[src/rtl/bcd_updown_counter.sv]
// Multi-digit synchronous BCD up/down counter with parallel load, load validity flag and terminal count.
// Optional build macro BCD_CNT_SATURATE_EN: saturate at all-9s / all-0s instead of wrapping.
module bcd_updown_counter #(
   parameter int unsigned DIGITS = 2
) (
   input  logic                  clk,
   input  logic                  rst,
   input  logic                  en,
   input  logic                  up,
   input  logic                  load,
   input  logic [4*DIGITS-1:0]   load_val,
   output logic [4*DIGITS-1:0]   bcd_out,
   output logic                  tc,
   output logic                  load_err
);

   localparam int unsigned W = 4 * DIGITS;

   if (DIGITS < 1 || DIGITS > 8) begin : g_bad_digits
      $error("bcd_updown_counter: DIGITS must be in 1..8");
   end

   logic [W-1:0] cnt_q, cnt_d;
   logic         tc_q, tc_d;
   logic         load_err_q, load_err_d;

   logic [W-1:0] step_val;
   logic         at_limit;
   logic         load_ok;

   // Ripple carry/borrow across digits; at_limit is the carry out of the top digit.
   always_comb begin
      logic       carry;
      logic [3:0] dig;
      step_val = cnt_q;
      carry    = 1'b1;
      dig      = 4'd0;
      for (int unsigned k = 0; k < DIGITS; k++) begin
         dig = cnt_q[4*k +: 4];
         if (carry) begin
            if (up) begin
               step_val[4*k +: 4] = (dig == 4'd9) ? 4'd0 : dig + 4'd1;
            end else begin
               step_val[4*k +: 4] = (dig == 4'd0) ? 4'd9 : dig - 4'd1;
            end
         end
         carry = carry & (up ? (dig == 4'd9) : (dig == 4'd0));
      end
      at_limit = carry;
   end

   // Load value is accepted only when every nibble is a decimal digit.
   always_comb begin
      load_ok = 1'b1;
      for (int unsigned k = 0; k < DIGITS; k++) begin
         if (load_val[4*k +: 4] > 4'd9) begin
            load_ok = 1'b0;
         end
      end
   end

   always_comb begin
      cnt_d      = cnt_q;
      tc_d       = 1'b0;
      load_err_d = 1'b0;
      if (load) begin
         if (load_ok) begin
            cnt_d = load_val;
         end else begin
            load_err_d = 1'b1;
         end
      end else if (en) begin
         if (at_limit) begin
            tc_d = 1'b1;
`ifdef BCD_CNT_SATURATE_EN
            cnt_d = cnt_q;
`else
            cnt_d = step_val;
`endif
         end else begin
            cnt_d = step_val;
         end
      end
   end

   always_ff @(posedge clk) begin
      if (!rst) begin
         cnt_q      <= '0;
         tc_q       <= 1'b0;
         load_err_q <= 1'b0;
      end else begin
         cnt_q      <= cnt_d;
         tc_q       <= tc_d;
         load_err_q <= load_err_d;
      end
   end

   assign bcd_out  = cnt_q;
   assign tc       = tc_q;
   assign load_err = load_err_q;

endmodule

[config.mk]
export PLATFORM = asap7
export DESIGN_NAME = bcd_updown_counter
export DESIGN_NICKNAME = d
export VERILOG_FILES = /design/src/rtl/bcd_updown_counter.sv
export SDC_FILE = /design/constraint.sdc
export NUM_CORES = 1
export LEC_CHECK = 0
export ABC_AREA = 0
export BUFFER_PORTS_ARGS = -buffer_cell BUFx2_ASAP7_75t_R
export CORE_UTILIZATION = 50
export CORNER = TC
export DETAILED_ROUTE_END_ITERATION = 6
export PLACE_DENSITY = 0.76
export REMOVE_ABC_BUFFERS = 1
export SLEW_MARGIN = 15
export SYNTH_ARGS = -nofsm -noshare
export SYNTH_HDL_FRONTEND = slang
export SYNTH_SLANG_ARGS = --single-unit
[constraint.sdc]
# times in ps, capacitances in fF
create_clock -name clk -period 551 [get_ports clk]
set_input_delay 110.2 -clock clk [delete_from_list [all_inputs] [get_ports clk]]
set_output_delay 110.2 -clock clk [all_outputs]
set_load 5 [all_outputs]
# Word-level counts from Yosys, hierarchy flattened
# Index checks and enable logic that the tools add are counted.
# totals
register_bits,10
latchBits,0
mem_bits_rw,0
rom_bits,0
in_bits,13
word_cells,40
memories,0
# op_classes
addsub,4
mul,0
n_div,0
n_lt_le_gt_ge,2
eq_ne,3
shift,0
muxes,16
bitwise,3
n_reduce_logical,8
# op_table
op,count
$mux 4,7
$mux 8,3
$add 4x1->4 const B,2
$eq 4x4->1 const B,2
$gt 4x4->1 const B,2
$logic_not 4->1,2
$sub 4x1->4 const B,2
$mux 1,6
$reduce_and 2->1,2
$reduce_bool 2->1,2
$reduce_and 3->1,1
$reduce_or 3->1,1
$ne 2x1->1 const B,1
$not 1->1,2
$and 1x1->1,1

# Logic depth before layout (Yosys ltp)
# Gate-level depths: netlist of run 1.
# depth
ltp_word,6
mapped_depth,7
ltp_nobuf,5

# Worst setup path after synthesis of run 1
# No wires, ideal clock.
# synth_path
kind,input port to flip-flop
from,input port up
to,"register cnt_q[4], in the netlist bcd_out[4]"
arrival_time_ps,283.3
required_time_ps,544.2
path_slack_ps,260.9
cell_stages,7
n_path_buf,2
path_cell_list,BUFx4f > INVx2 > OR5x1 > AND3x1 > BUFx6f > AO21x1 > OA211x2
# synth_between
elab_chain_cells,4
# synth_rtl
element,line_no,rtl
from (decl),9,"input logic up,"
$mux 4,41,if (up) begin
$mux 4,40,if (carry) begin
$mux 8,72,end else if (en) begin
$mux 8,66,if (load) begin
to (signal assigned),92,cnt_q <= cnt_d;
to (decl),23,"logic [W-1:0] cnt_q, cnt_d;"
# Parallel ways exist; a longest one is shown, timed or not. The select of a mux whose other input is x is not followed.
# A chain may end at the register's enable or synchronous reset.

# Worst setup path in the final report of run 1
# layout_path
from,"register cnt_q[5], in the netlist bcd_out[5]"
to,output port bcd_out[5]
# layout_lines
element,line_no,rtl
to (decl),12,"output logic [4*DIGITS-1:0] bcd_out,"
# No word-level cell between the ends.

==> metrics.md, run 1 <==
| Metric | Value |
|---|---|
| H-tree levels | 1 |
| Grt ovf | 0 |
| Final Hold Fails | 0 |
| Die X | between 7 and 8 um |
| WHS | 86.7 ps |
| Buffers on Ports | 22 |
| Die Ht | ~7.1 um |
| Flops & latches, synth | 10 |
| Critical path, cell by cell | INVx1 -> BUFx2 |
| Final max-slew violation count | 0 |
| Worst min-delay path class | reg2reg |
| Setup Viol. Count Final | 0 |
| Area delta synth->final | 14.9% |
| Drt drc | 0 |
| Synth Warn # | 1 |
| Max-cap viol count | 0 |
| Worst EP required | 441 ps |
| Initial Util | 0.528 |
| Synth area leader | DFFHQNx1 |
| Sum Neg Setup Slack | 0 ps |
| Placed cell area | about 15 um^2 |
| Synth top area cells | DFFHQNx1 (22%), OA211x2 (7.2%), OA21x2 (5.5%) |
| WL per Instance | 1.48 um |
| All-Layer GR Usage | 0.0636 |
| Clock sinks | 10 |
| Seq/Total Area, Yosys | 0.224 |
| Setup Skew | 2.53 ps |
| R2R Path End | bcd_out[4]$_SDFFE_PN0P_ |
| Crit share post-route | 0.556 |
| Total leakage power | ~12 nW |
| Slowest CP cell | DFFHQNx1 |
| CP max FO | 9 |
| Clk pin slew, worst setup/hold paths | between 20 and 25 ps |
| Global-route wire length before repair | 412 um |
| Total power | between 0.00007 and 0.00008 W |
| Hold_buf cts | 0 |
| Pwr Density | approximately 4700 mW/mm^2 |
| R2R Setup Slk | ~250 ps |
| Largest net degree at the start of global routing | 13 |
| Via count of the first global-routing pass | 1008 |
| Outcome | complete, no violations |
| DP HPWL | approximately 200 um |
| Iteration-0 DRC Markers | 23 |
| CP Launch Type | flip-flop |
| Post-route cell area | roughly 15 um^2 |
| Slew HR | 0.690 |
| Reg2Reg Depth | 5 |
| Worst slew pin tran | 99.2 ps |
| Die area | a little over 50 um^2 |
| Unrepaired setup endpoints after global routing | no |
| Synth cell types | 31 |
| Reg-to-Reg Start | bcd_out[0]$_SDFFE_PN0P_ |
| DRT Pass-1 Iters | 4 |
| Final core utilization | 0.606 |
| Setup CP Type | reg2out |
| Syn Area/Cell | approximately 0.11 um^2 |
| Core footprint | approximately 25 um^2 |
| Max Buffers Root-to-Sink | 2 |
| Min-Delay Endpoint | bcd_out[7]$_SDFFE_PN0P_ |
| VDD IR max | between 1.5 and 2 mV |
| Via density | between 6 and 7 |
| Hold Path Cell Cnt | 1 |
| Final wirelength | between 200 and 250 um |
| Fmax | 3260 MHz |
| Clock buffer count from CTS | 3 |
| Post-CTS Resized | 0 |
| Ports | 23 |
| Mapped cell area | around 13 um^2 |
| Min cycle time layout | 306 ps |
| GPL Wtd Cong | approximately 0.49 |
| FP Rows | 18 |
| Yosys top cell area share | 0.224 |
| ANT nets after route | 0 |
| Largest stage delay, worst path | between 80 and 90 ps |
| Hold_sp | bcd_out[7]$_SDFFE_PN0P_ |
| Syn Inst Count | about 120 |
| Worst setup EP type | output port |
| Clk root buf | BUFx2 |
| Inserted Diodes | 0 |
| Vias | approximately 1100 |
| WP data arrival | ~200 ps |
| CTS tree | done |
| Nets | 145 |
| Share of cells above drive strength 1 | 0.397 |
| Clock latency at the later pin of the worst-skew pair | 41 ps |
| Post CTS Setup Buffer Count | 0 |
[area by class of cell]
class	count	area, um^2
Sequential cell	10	2.92
Fill cell	147	9.71
Tap cell	36	1.05
Timing Repair Buffer	22	1.60
Clock buffer	4	0.335
Inverter	16	0.729
Multi-Input combinational cell	79	8.33
[stage by stage]
stage,setup slack (ps),std cells
after detailed placement,210,163
after global routing,239,167
after CTS,245,167
final,245,167
after floorplan,267,105
after global placement,214,163
[worst max-delay path: cells and delay by family, from the launching register on]
kind / cells / cell delay (ps)
buf+inv: 2 / 71
flops: 1 / 84
[Yosys cell counts]
cell and count:
OR2x2 2, AND3x1 7, XOR2x2 1, AO221x1 1, NAND2x1 8, OR3x1 4
AOI221x1 1, INVx2 2, AOI211x1 2, AO32x1 4, DFFHQNx1 10, BUFx3 1
AND5x1 1, OR5x1 2, NAND2x2 1, OAI21x1 4, AND2x2 4, NOR2x1 6
AND4x1 2, AO22x1 1, BUFx6f 3, OR4x1 3, AOI21x1 2, OR2x4 1
BUFx2 4, OA21x2 7, AO21x1 6, BUFx4f 2, NOR3x1 1, OA211x2 8
INVx1 14
[kinds of logic (layout without fill, tap and decap cells)]
group                     Yosys count  count (layout)  synth area share
xor gates and xnor gates            1               1            0.0123
buffers and inverters              26              42             0.137
AOI/OAI and AO/OA                  36              36             0.320
DFF                                10              10             0.224
and+or+nand+nor                    42              42             0.307
[state kept, by name, summed over array words and instances (netlist names)]
signal / count
load_err: 1
tc: 1
bcd_out: 8
[how the worst max path moves through the flow]
stage | start | end | slack [ps] | depth (start not counted)
floorplan | load | bcd_out[4]$_SDFFE_PN0P_ | 267 | 5
global placement | load | bcd_out[4]$_SDFFE_PN0P_ | 214 | 6
detailed placement | load | bcd_out[5]$_SDFFE_PN0P_ | 210 | 6
CTS | bcd_out[5]$_SDFFE_PN0P_ | bcd_out[5] | 245 | 2
global route | bcd_out[5]$_SDFFE_PN0P_ | bcd_out[5] | 239 | 2
finish | bcd_out[5]$_SDFFE_PN0P_ | bcd_out[5] | 245 | 2
[per-layer routing]
| layer | vias up | wire length [um] | track usage |
|---|---|---|---|
| M3 | 85 | 116 | 0.117 |
| M5 | 0 | 14 | 0.0273 |
| M2 | 547 | 85 | 0.139 |
| M4 | 18 | 31 | 0.0309 |
| M6 | 0 | 0 | 0 |
| M1 | 440 | - | - |
| M7 | - | 0 | 0 |
[power breakdown]
part,internal (W),leakage [nW],switching [W]
clock network,0.00000887,0.341,0.00000787
logic,0.0000125,9.11,0.0000137
registers,0.0000239,2.24,0.00000415
total,0.0000452,11.7,0.0000257
[layout by cell type, fill, tap and decap left out, drive strengths merged]
cell type,n
BUF,26
OA211,8
AO22,1
DFFHQN,10
OAI21,4
AO221,1
NOR3,1
AO32,4
OR2,3
AOI21,2
OA21,7
AND4,2
AO21,6
INV,16
OR5,2
NAND2,9
AND2,4
AOI211,2
AOI221,1
OR4,3
AND3,7
OR3,4
XOR2,1
AND5,1
NOR2,6
(Power assumes the default switching activity.)
==> run 2: changes to the inputs <==
--- a/config.mk
+++ b/config.mk
@@ -5,12 +5,12 @@
 export SDC_FILE = /design/constraint.sdc
 export NUM_CORES = 1
 export LEC_CHECK = 0
-export ABC_AREA = 0
+export ABC_AREA = 1
 export BUFFER_PORTS_ARGS = -buffer_cell BUFx2_ASAP7_75t_R
-export CORE_UTILIZATION = 50
+export CORE_UTILIZATION = 49
 export CORNER = TC
 export DETAILED_ROUTE_END_ITERATION = 6
-export PLACE_DENSITY = 0.76
+export PLACE_DENSITY = 0.77
 export REMOVE_ABC_BUFFERS = 1
 export SLEW_MARGIN = 15
 export SYNTH_ARGS = -nofsm -noshare
==> constraint.sdc (replaced) <==
# times in ps, capacitances in fF
create_clock -name clk -period 250 [get_ports clk]
set_input_delay 50 -clock clk [delete_from_list [all_inputs] [get_ports clk]]
set_output_delay 50 -clock clk [all_outputs]
set_load 5 [all_outputs]
==> metrics.md, run 2 <==
| Metric | Value |
|---|---|
| Core footprint | 26.9 um^2 (+8.9%) |
| Most frequent cell after synthesis | OAI21x1 |
| Unrepaired setup endpoints after global routing | no |
| Inserted Diodes | 0 (unchanged) |
| Sum Neg Setup Slack | 0 ps (unchanged) |
| Largest stage delay, worst path | 78 ps (-6 ps) |
| Via count of the first global-routing pass | 1036 (+2.8%) |
| Ports | 23 (unchanged) |
| Die X | 7.28 um (+2.5%) |
| Setup Viol. Count Final | 0 (unchanged) |
| Vias | 1017 (-6.7%) |
| CP Launch Type | flip-flop |
| Fmax | about 4200 MHz |
| Seq/Total Area, Yosys | 0.214 (-0.0103) |
| Die Ht | 7.28 um (+2.5%) |
| Clock latency at the later pin of the worst-skew pair | 42 ps (about the same) |
| Commonest cells in the netlist | OAI21x1 (18), AOI21x1 (13), NAND2x1 (12), INVx1 (11) |
| Area delta synth->final | 22.0% |
| Share of cells above drive strength 1 | 0.420 (+0.0226) |
| CP max FO | 6 (-3) |
| Iteration-0 DRC Markers | 6 (-74%) |
| Final max-slew violation count | 0 (unchanged) |
| Setup CP Type | reg2out |
| Crit share post-route | 0.956 |
| Placed cells | 177 (+8.6%) |
| Buffers on Ports | 22 (unchanged) |
| VDD IR max | 3.77 mV (+92%) |
| Post-CTS Resized | 0 (unchanged) |
| Syn Inst Count | 117 (+1.7%) |
| Syn Area/Cell | 0.117 um^2 (+3.0%) |
| Mapped cell area | 13.6 um^2 (+4.8%) |
| Synth area leader | DFFHQNx1 |
| Global-route wire length before repair | 430 um (+4.4%) |
| Post CTS Setup Buffer Count | 0 (unchanged) |
| GPL Wtd Cong | 0.492 (+0.80%) |
| Synth Warn # | 1 (unchanged) |
| Max-cap viol count | 0 (unchanged) |
| Min cycle time layout | 239 ps |
| ANT nets after route | 0 (unchanged) |
| DP HPWL | 209 um (+5.2%) |
| Synth cell types | 24 (-23%) |
| FP Rows | 19 (+1) |
| Delay-heaviest family, CP | flip-flops |
| Critical path, cell by cell | INVx1 -> BUFx2 |
| Slew HR | 0.797 (+0.107) |
| Total leakage power | 13.2 nW (+13%) |
| Final Hold Fails | 0 (unchanged) |
| Ys flop type | DFFHQNx1 |
| Commonest non-fill, non-tap cell in the layout | BUFx2 |
| Hold_buf cts | 0 (unchanged) |
| Final wirelength | 245 um (-0.81%) |
| WL per Instance | 1.35 um (-8.5%) |
| FILL cells | 145 (-1.4%) |
| Worst min-delay path class | in2reg |
| Grt ovf | 0 (unchanged) |
| Clk root buf | BUFx2 |
| Fraction of registers with async set/reset | 0 (unchanged) |
| Largest net degree at the start of global routing | 10 (-3) |
| Synth top area cells | DFFHQNx1 (21%), OAI21x1 (15%), AOI21x1 (11%) |
| Slowest CP cell | DFFHQNx1 |
| Layout Cells excl Fill | 181 (+8.4%) |
| Die area | 53.0 um^2 (+5.0%) |
| Max reg flops | 8 (unchanged) |
| Clock sinks | 10 (unchanged) |
| Yosys top cell area share | 0.214 (-0.0103) |
| Drt drc | 0 (unchanged) |
| Outcome | complete, no violations |
| R2R Setup Slk | 14 ps (-239 ps) |
| Buffers and inverters on the worst path | 2 (unchanged) |
| Worst setup EP type | output port |
| Max Buffers Root-to-Sink | 2 (unchanged) |
| All-Layer GR Usage | 0.0652 (+0.00156) |
| Clock buffer count from CTS | 3 (unchanged) |
| Worst slew pin tran | 64.9 ps (-34.3 ps) |
| Nets | 157 (+8.3%) |
| WP data arrival | 189 ps (-7 ps) |
| Setup Skew | 1.87 ps (-0.653 ps) |
| Flops & latches, synth | 10 (unchanged) |
| Initial Util | 0.508 (-0.0199) |
| Most frequent cells in the layout | BUFx2 (25), OAI21x1 (18), AOI21x1 (13) |
| H-tree levels | 1 (unchanged) |
| Clk pin slew, worst setup/hold paths | 23 ps (+2 ps) |
| DRT Pass-1 Iters | 2 (-2) |
| Worst EP required | 200 ps (-241 ps) |
| CTS tree | done |
| Pwr Density | 10400 mW/mm^2 (+120%) |
| Via density | 5.62 (-14%) |
==> run 2: changes by cell type in the layout (fill, tap and decap cells not counted), sizes merged, moves of 5 or more <==
cell	previous run	this run
NAND2	9	15
AND3	7	2
OAI21	4	18
NOR2	6	12
OA211	8	0
AOI21	2	13
==> run 2: path summary, 6_finish.rpt <==
kind / to / startpoint / cells after the start
setup reg to reg: bcd_out[4]$_SDFFE_PN0P_ / bcd_out[0]$_SDFFE_PN0P_ / 7
hold reg to reg: bcd_out[6]$_SDFFE_PN0P_ / bcd_out[6]$_SDFFE_PN0P_ / 3
hold / removal: bcd_out[1]$_SDFFE_PN0P_ / load_val[1] / 3
setup / recovery: bcd_out[7] / bcd_out[7]$_SDFFE_PN0P_ / 2
==> run 2: logic make-up (layout without fill, tap and decap cells) <==
family                    Yosys count  after routing  synth area share
buffers and inverters              22             48             0.106
DFF                                10             10             0.214
AOI/OAI and AO/OA                  40             40             0.334
xor gates and xnor gates            5              5            0.0588
and+or+nand+nor                    40             40             0.287
==> run 2: metrics by stage <==
step	total power [W]	utilization	worst slack [ps]	hold slack, ps	instance area, um^2
after floorplan	0.000119	-	4.72	50.5	13.3
after global placement	0.000136	0.607	18.2	80.5	16.3
after detailed placement	0.000137	0.607	12.8	81.3	16.3
after CTS	0.000174	0.620	10.6	33.0	16.7
after global routing	0.000180	0.620	4.11	31.7	16.7
final	0.000174	0.620	10.9	33.3	16.7
==> run 2: area by class of cell <==
class | count | area (um^2) | share of cell area
inverter | 18 | 1.05 | 0.0630
timing repair buffer | 26 | 1.95 | 0.117
multi-input combinational | 85 | 9.29 | 0.558
sequential | 10 | 2.92 | 0.175
clock buffer | 4 | 0.335 | 0.0201
tap | 38 | 1.11 | 0.0665
==> run 2: tightest hold or removal path, delay by kind of cell <==
family	cells	cell delay (ps)
AOI/OAI and AO/OA	2	22
buffers and inverters	1	18
==> run 2: per-layer routing <==
| metal | global-route usage | part of all wire | routed length (um) | up-vias |
|---|---|---|---|---|
| M6 | 0 | 0 | 0 | 0 |
| M2 | 0.141 | 0.38 | 94 | 517 |
| M3 | 0.121 | 0.46 | 112 | 58 |
| M4 | 0.0211 | 0.090 | 22 | 16 |
| M7 | 0 | 0 | 0 | - |
| M1 | - | - | - | 426 |
| M5 | 0.0390 | 0.061 | 15 | 0 |
==> run 2: where the power goes <==
group / switching (W) / internal, W
Sequential: 0.00000610 / 0.0000525
Combinational: 0.0000451 / 0.0000310
Clock: 0.0000193 / 0.0000196
==> run 3: changes to the inputs <==
--- a/config.mk
+++ b/config.mk
@@ -10,7 +10,7 @@
 export CORE_UTILIZATION = 49
 export CORNER = TC
 export DETAILED_ROUTE_END_ITERATION = 6
-export PLACE_DENSITY = 0.77
+export PLACE_DENSITY_LB_ADDON = 0.3
 export REMOVE_ABC_BUFFERS = 1
 export SLEW_MARGIN = 15
 export SYNTH_ARGS = -nofsm -noshare
==> constraint.sdc (replaced) <==
# times in ps, capacitances in fF
create_clock -name clk -period 200 [get_ports clk]
set_input_delay 40 -clock clk [delete_from_list [all_inputs] [get_ports clk]]
set_output_delay 40 -clock clk [all_outputs]
set_load 5 [all_outputs]
==> metrics.md, run 3 (same netlist as run 2, synthesis figures left out) <==
| Metric | Value |
|---|---|
| Clk root buf | BUFx2 |
| VDD IR max | 5.26 mV (+39%) |
| Violated checks | setup timing |
| Vias | 1206 (+19%) |
| DP HPWL | 254 um (+21%) |
| WL per Instance | 1.43 um (+6.0%) |
| Slew HR | 0.817 (+0.0204) |
| H-tree levels | 1 (unchanged) |
| ANT nets after route | 0 (unchanged) |
| Initial Util | 0.508 (unchanged) |
| Drt drc | 0 (unchanged) |
| Setup CP Type | reg2reg |
| Setup Skew | 2.85 ps (+0.976 ps) |
| Critical path, cell by cell | INVx3 -> NAND2x2 -> NOR2x2 -> OAI21x1 -> OAI21x1 -> BUFx6f -> OAI21x1 -> AOI21x1 |
| Hold_buf cts | 0 (unchanged) |
| Most frequent cells in the layout | BUFx3 (40), BUFx2 (19), OAI21x1 (18) |
| CP Launch Type | flip-flop |
| Largest stage delay, worst path | 74 ps (-4 ps) |
| FP Rows | 19 (unchanged) |
| Worst slew pin tran | 58.4 ps (-6.53 ps) |
| Via density | 5.41 (-3.8%) |
| Buffers on Ports | 22 (unchanged) |
| Clock sinks | 10 (unchanged) |
| Area delta synth->final | 56.5% |
| Inserted Diodes | 0 (unchanged) |
| Clock latency at the later pin of the worst-skew pair | 42 ps (about the same) |
| Max reg flops | 8 (unchanged) |
| Clock network power share | 0.187 (-0.037) |
| Final wirelength | 320 um (+31%) |
| Clock buffer count from CTS | 3 (unchanged) |
| Crit share post-route | 1.10 |
| Total leakage power | 21.2 nW (+60%) |
| Fin worst setup slack | -20.9 ps (-31.9 ps) |
| Sw power | 0.0000995 W (+41%) |
| WHS | 29.7 ps (-3.60 ps) |
| Nets | 199 (+27%) |
| Most frequent CP cell | OAI21x1 |
| Worst setup EP type | flip-flop |
| GPL Wtd Cong | 0.502 (+2.0%) |
| Final core utilization | 0.795 (+0.175) |
| Worst min-delay path class | in2reg |
| Via count of the first global-routing pass | 1261 (+22%) |
| Iteration-0 DRC Markers | 1 (-5) |
| Die Ht | 7.28 um (unchanged) |
| Largest net degree at the start of global routing | 10 (unchanged) |
| Final max-slew violation count | 0 (unchanged) |
| Slowest CP cell | DFFHQNx1 |
| Fmax | roughly 4500 MHz |
| Comb power frac | 0.543 (+0.104) |
| Ports | 23 (unchanged) |
| Sw Ratio | 0.382 (-0.0242) |
| CP max FO | 5 (-1) |
| Min cycle time layout | approximately 220 ps |
| Unrepaired setup endpoints after global routing | yes |
| All-Layer GR Usage | 0.0816 (+0.0165) |
| Routed M2 length | 109 um (+16%) |
| Worst EP required | 230 ps (+30 ps) |
| Max-cap viol count | 0 (unchanged) |
| Core footprint | 26.9 um^2 (unchanged) |
| Die area | 53.0 um^2 (unchanged) |
| Pwr Density | 12200 mW/mm^2 (+17%) |
| Seq pwr share | 0.270 (-0.068) |
| Global-route wire length before repair | 534 um (+24%) |
| Outcome | complete, but fails checks |
| Commonest non-fill, non-tap cell in the layout | BUFx3 |
| Buffers and inverters on the worst path | 2 (unchanged) |
| WP data arrival | 251 ps (+62 ps) |
| Max Buffers Root-to-Sink | 2 (unchanged) |
| DRT Pass-1 Iters | 2 (unchanged) |
| CTS tree | done |
| Delay-heaviest family, CP | flip-flops |
| Share of cells above drive strength 1 | 0.589 (+0.170) |
| Grt ovf | 0 (unchanged) |
| Final Hold Fails | 0 (unchanged) |
| Clk pin slew, worst setup/hold paths | 22 ps (about the same) |
| M4 wire length | 22 um (unchanged) |
| Die X | 7.28 um (unchanged) |
| M3 WL | 176 um (+57%) |
| Int Power | 0.000161 W (+56%) |
| Setup Viol. Count Final | 14 (+14) |
==> run 3: cell count changes in the layout (fill, tap and decap cells not counted), sizes merged <==
cell / change
BUF: +42
==> run 3: worst reg2reg max path, stage delays in order, from the launching register on <==
cell and delay, ps:
DFFHQNx1 74, INVx3 18, NAND2x2 13, NOR2x2 13, OAI21x1 13, OAI21x1 26
BUFx6f 27, OAI21x1 12, AOI21x1 15
==> run 3: worst paths after layout <==
check / from / endpoint / slack (ps) / cells after the start
min: rst / bcd_out[4]$_SDFFE_PN0P_ / 30 / 3
max reg2reg: bcd_out[0]$_SDFFE_PN0P_ / bcd_out[7]$_SDFFE_PN0P_ / -21 / 8
max: bcd_out[0]$_SDFFE_PN0P_ / bcd_out[7]$_SDFFE_PN0P_ / -21 / 8
min reg2reg: bcd_out[6]$_SDFFE_PN0P_ / bcd_out[6]$_SDFFE_PN0P_ / 77 / 3
==> run 3: repair_timing <==
item / CTS / global route
resized for setup: 28 / 6
setup endpoints to repair: 14 / 14
setup buffers: 12 / 4
gates cloned: 0 / 0
pin swaps: 13 / 6
==> run 3: final cells by class <==
type / count / area, um^2
Clock buffer: 4 / 0.335
Sequential cell: 10 / 2.92
Fill cell: 137 / 5.51
Inverter: 18 / 1.15
Tap cell: 38 / 1.11
Timing Repair Buffer: 68 / 6.39
Multi-Input combinational cell: 85 / 9.46
==> run 3: through the flow <==
stage | setup TNS [ps] | total power (W) | std cells | worst slack, ps | area (um^2)
floorplan | -171 | 0.000148 | 113 | -45.3 | 13.3
global placement | -140 | 0.000190 | 204 | -24.2 | 18.8
detailed placement | -166 | 0.000192 | 204 | -28.6 | 18.8
CTS | -141 | 0.000255 | 220 | -21.1 | 20.9
global route | -254 | 0.000268 | 223 | -29.5 | 21.4
finish | -172 | 0.000261 | 223 | -20.9 | 21.4
==> run 3: per-layer routing <==
metal	track usage	vias up	share of wire
M1	-	510	-
M2	0.151	622	0.34
M3	0.191	58	0.55
M4	0.0227	16	0.069
M5	0.0282	0	0.038
M6	0	0	0
M7	0	-	0
==> run 3: power groups by stage <==
stage / registers [W] / logic [W] / clock network, W
after floorplan: 0.0000755 / 0.0000728 / 0
after global placement: 0.0000742 / 0.000116 / 0
after detailed placement: 0.0000745 / 0.000117 / 0
after CTS: 0.0000706 / 0.000136 / 0.0000477
after global routing: 0.0000706 / 0.000147 / 0.0000502
final: 0.0000703 / 0.000141 / 0.0000487
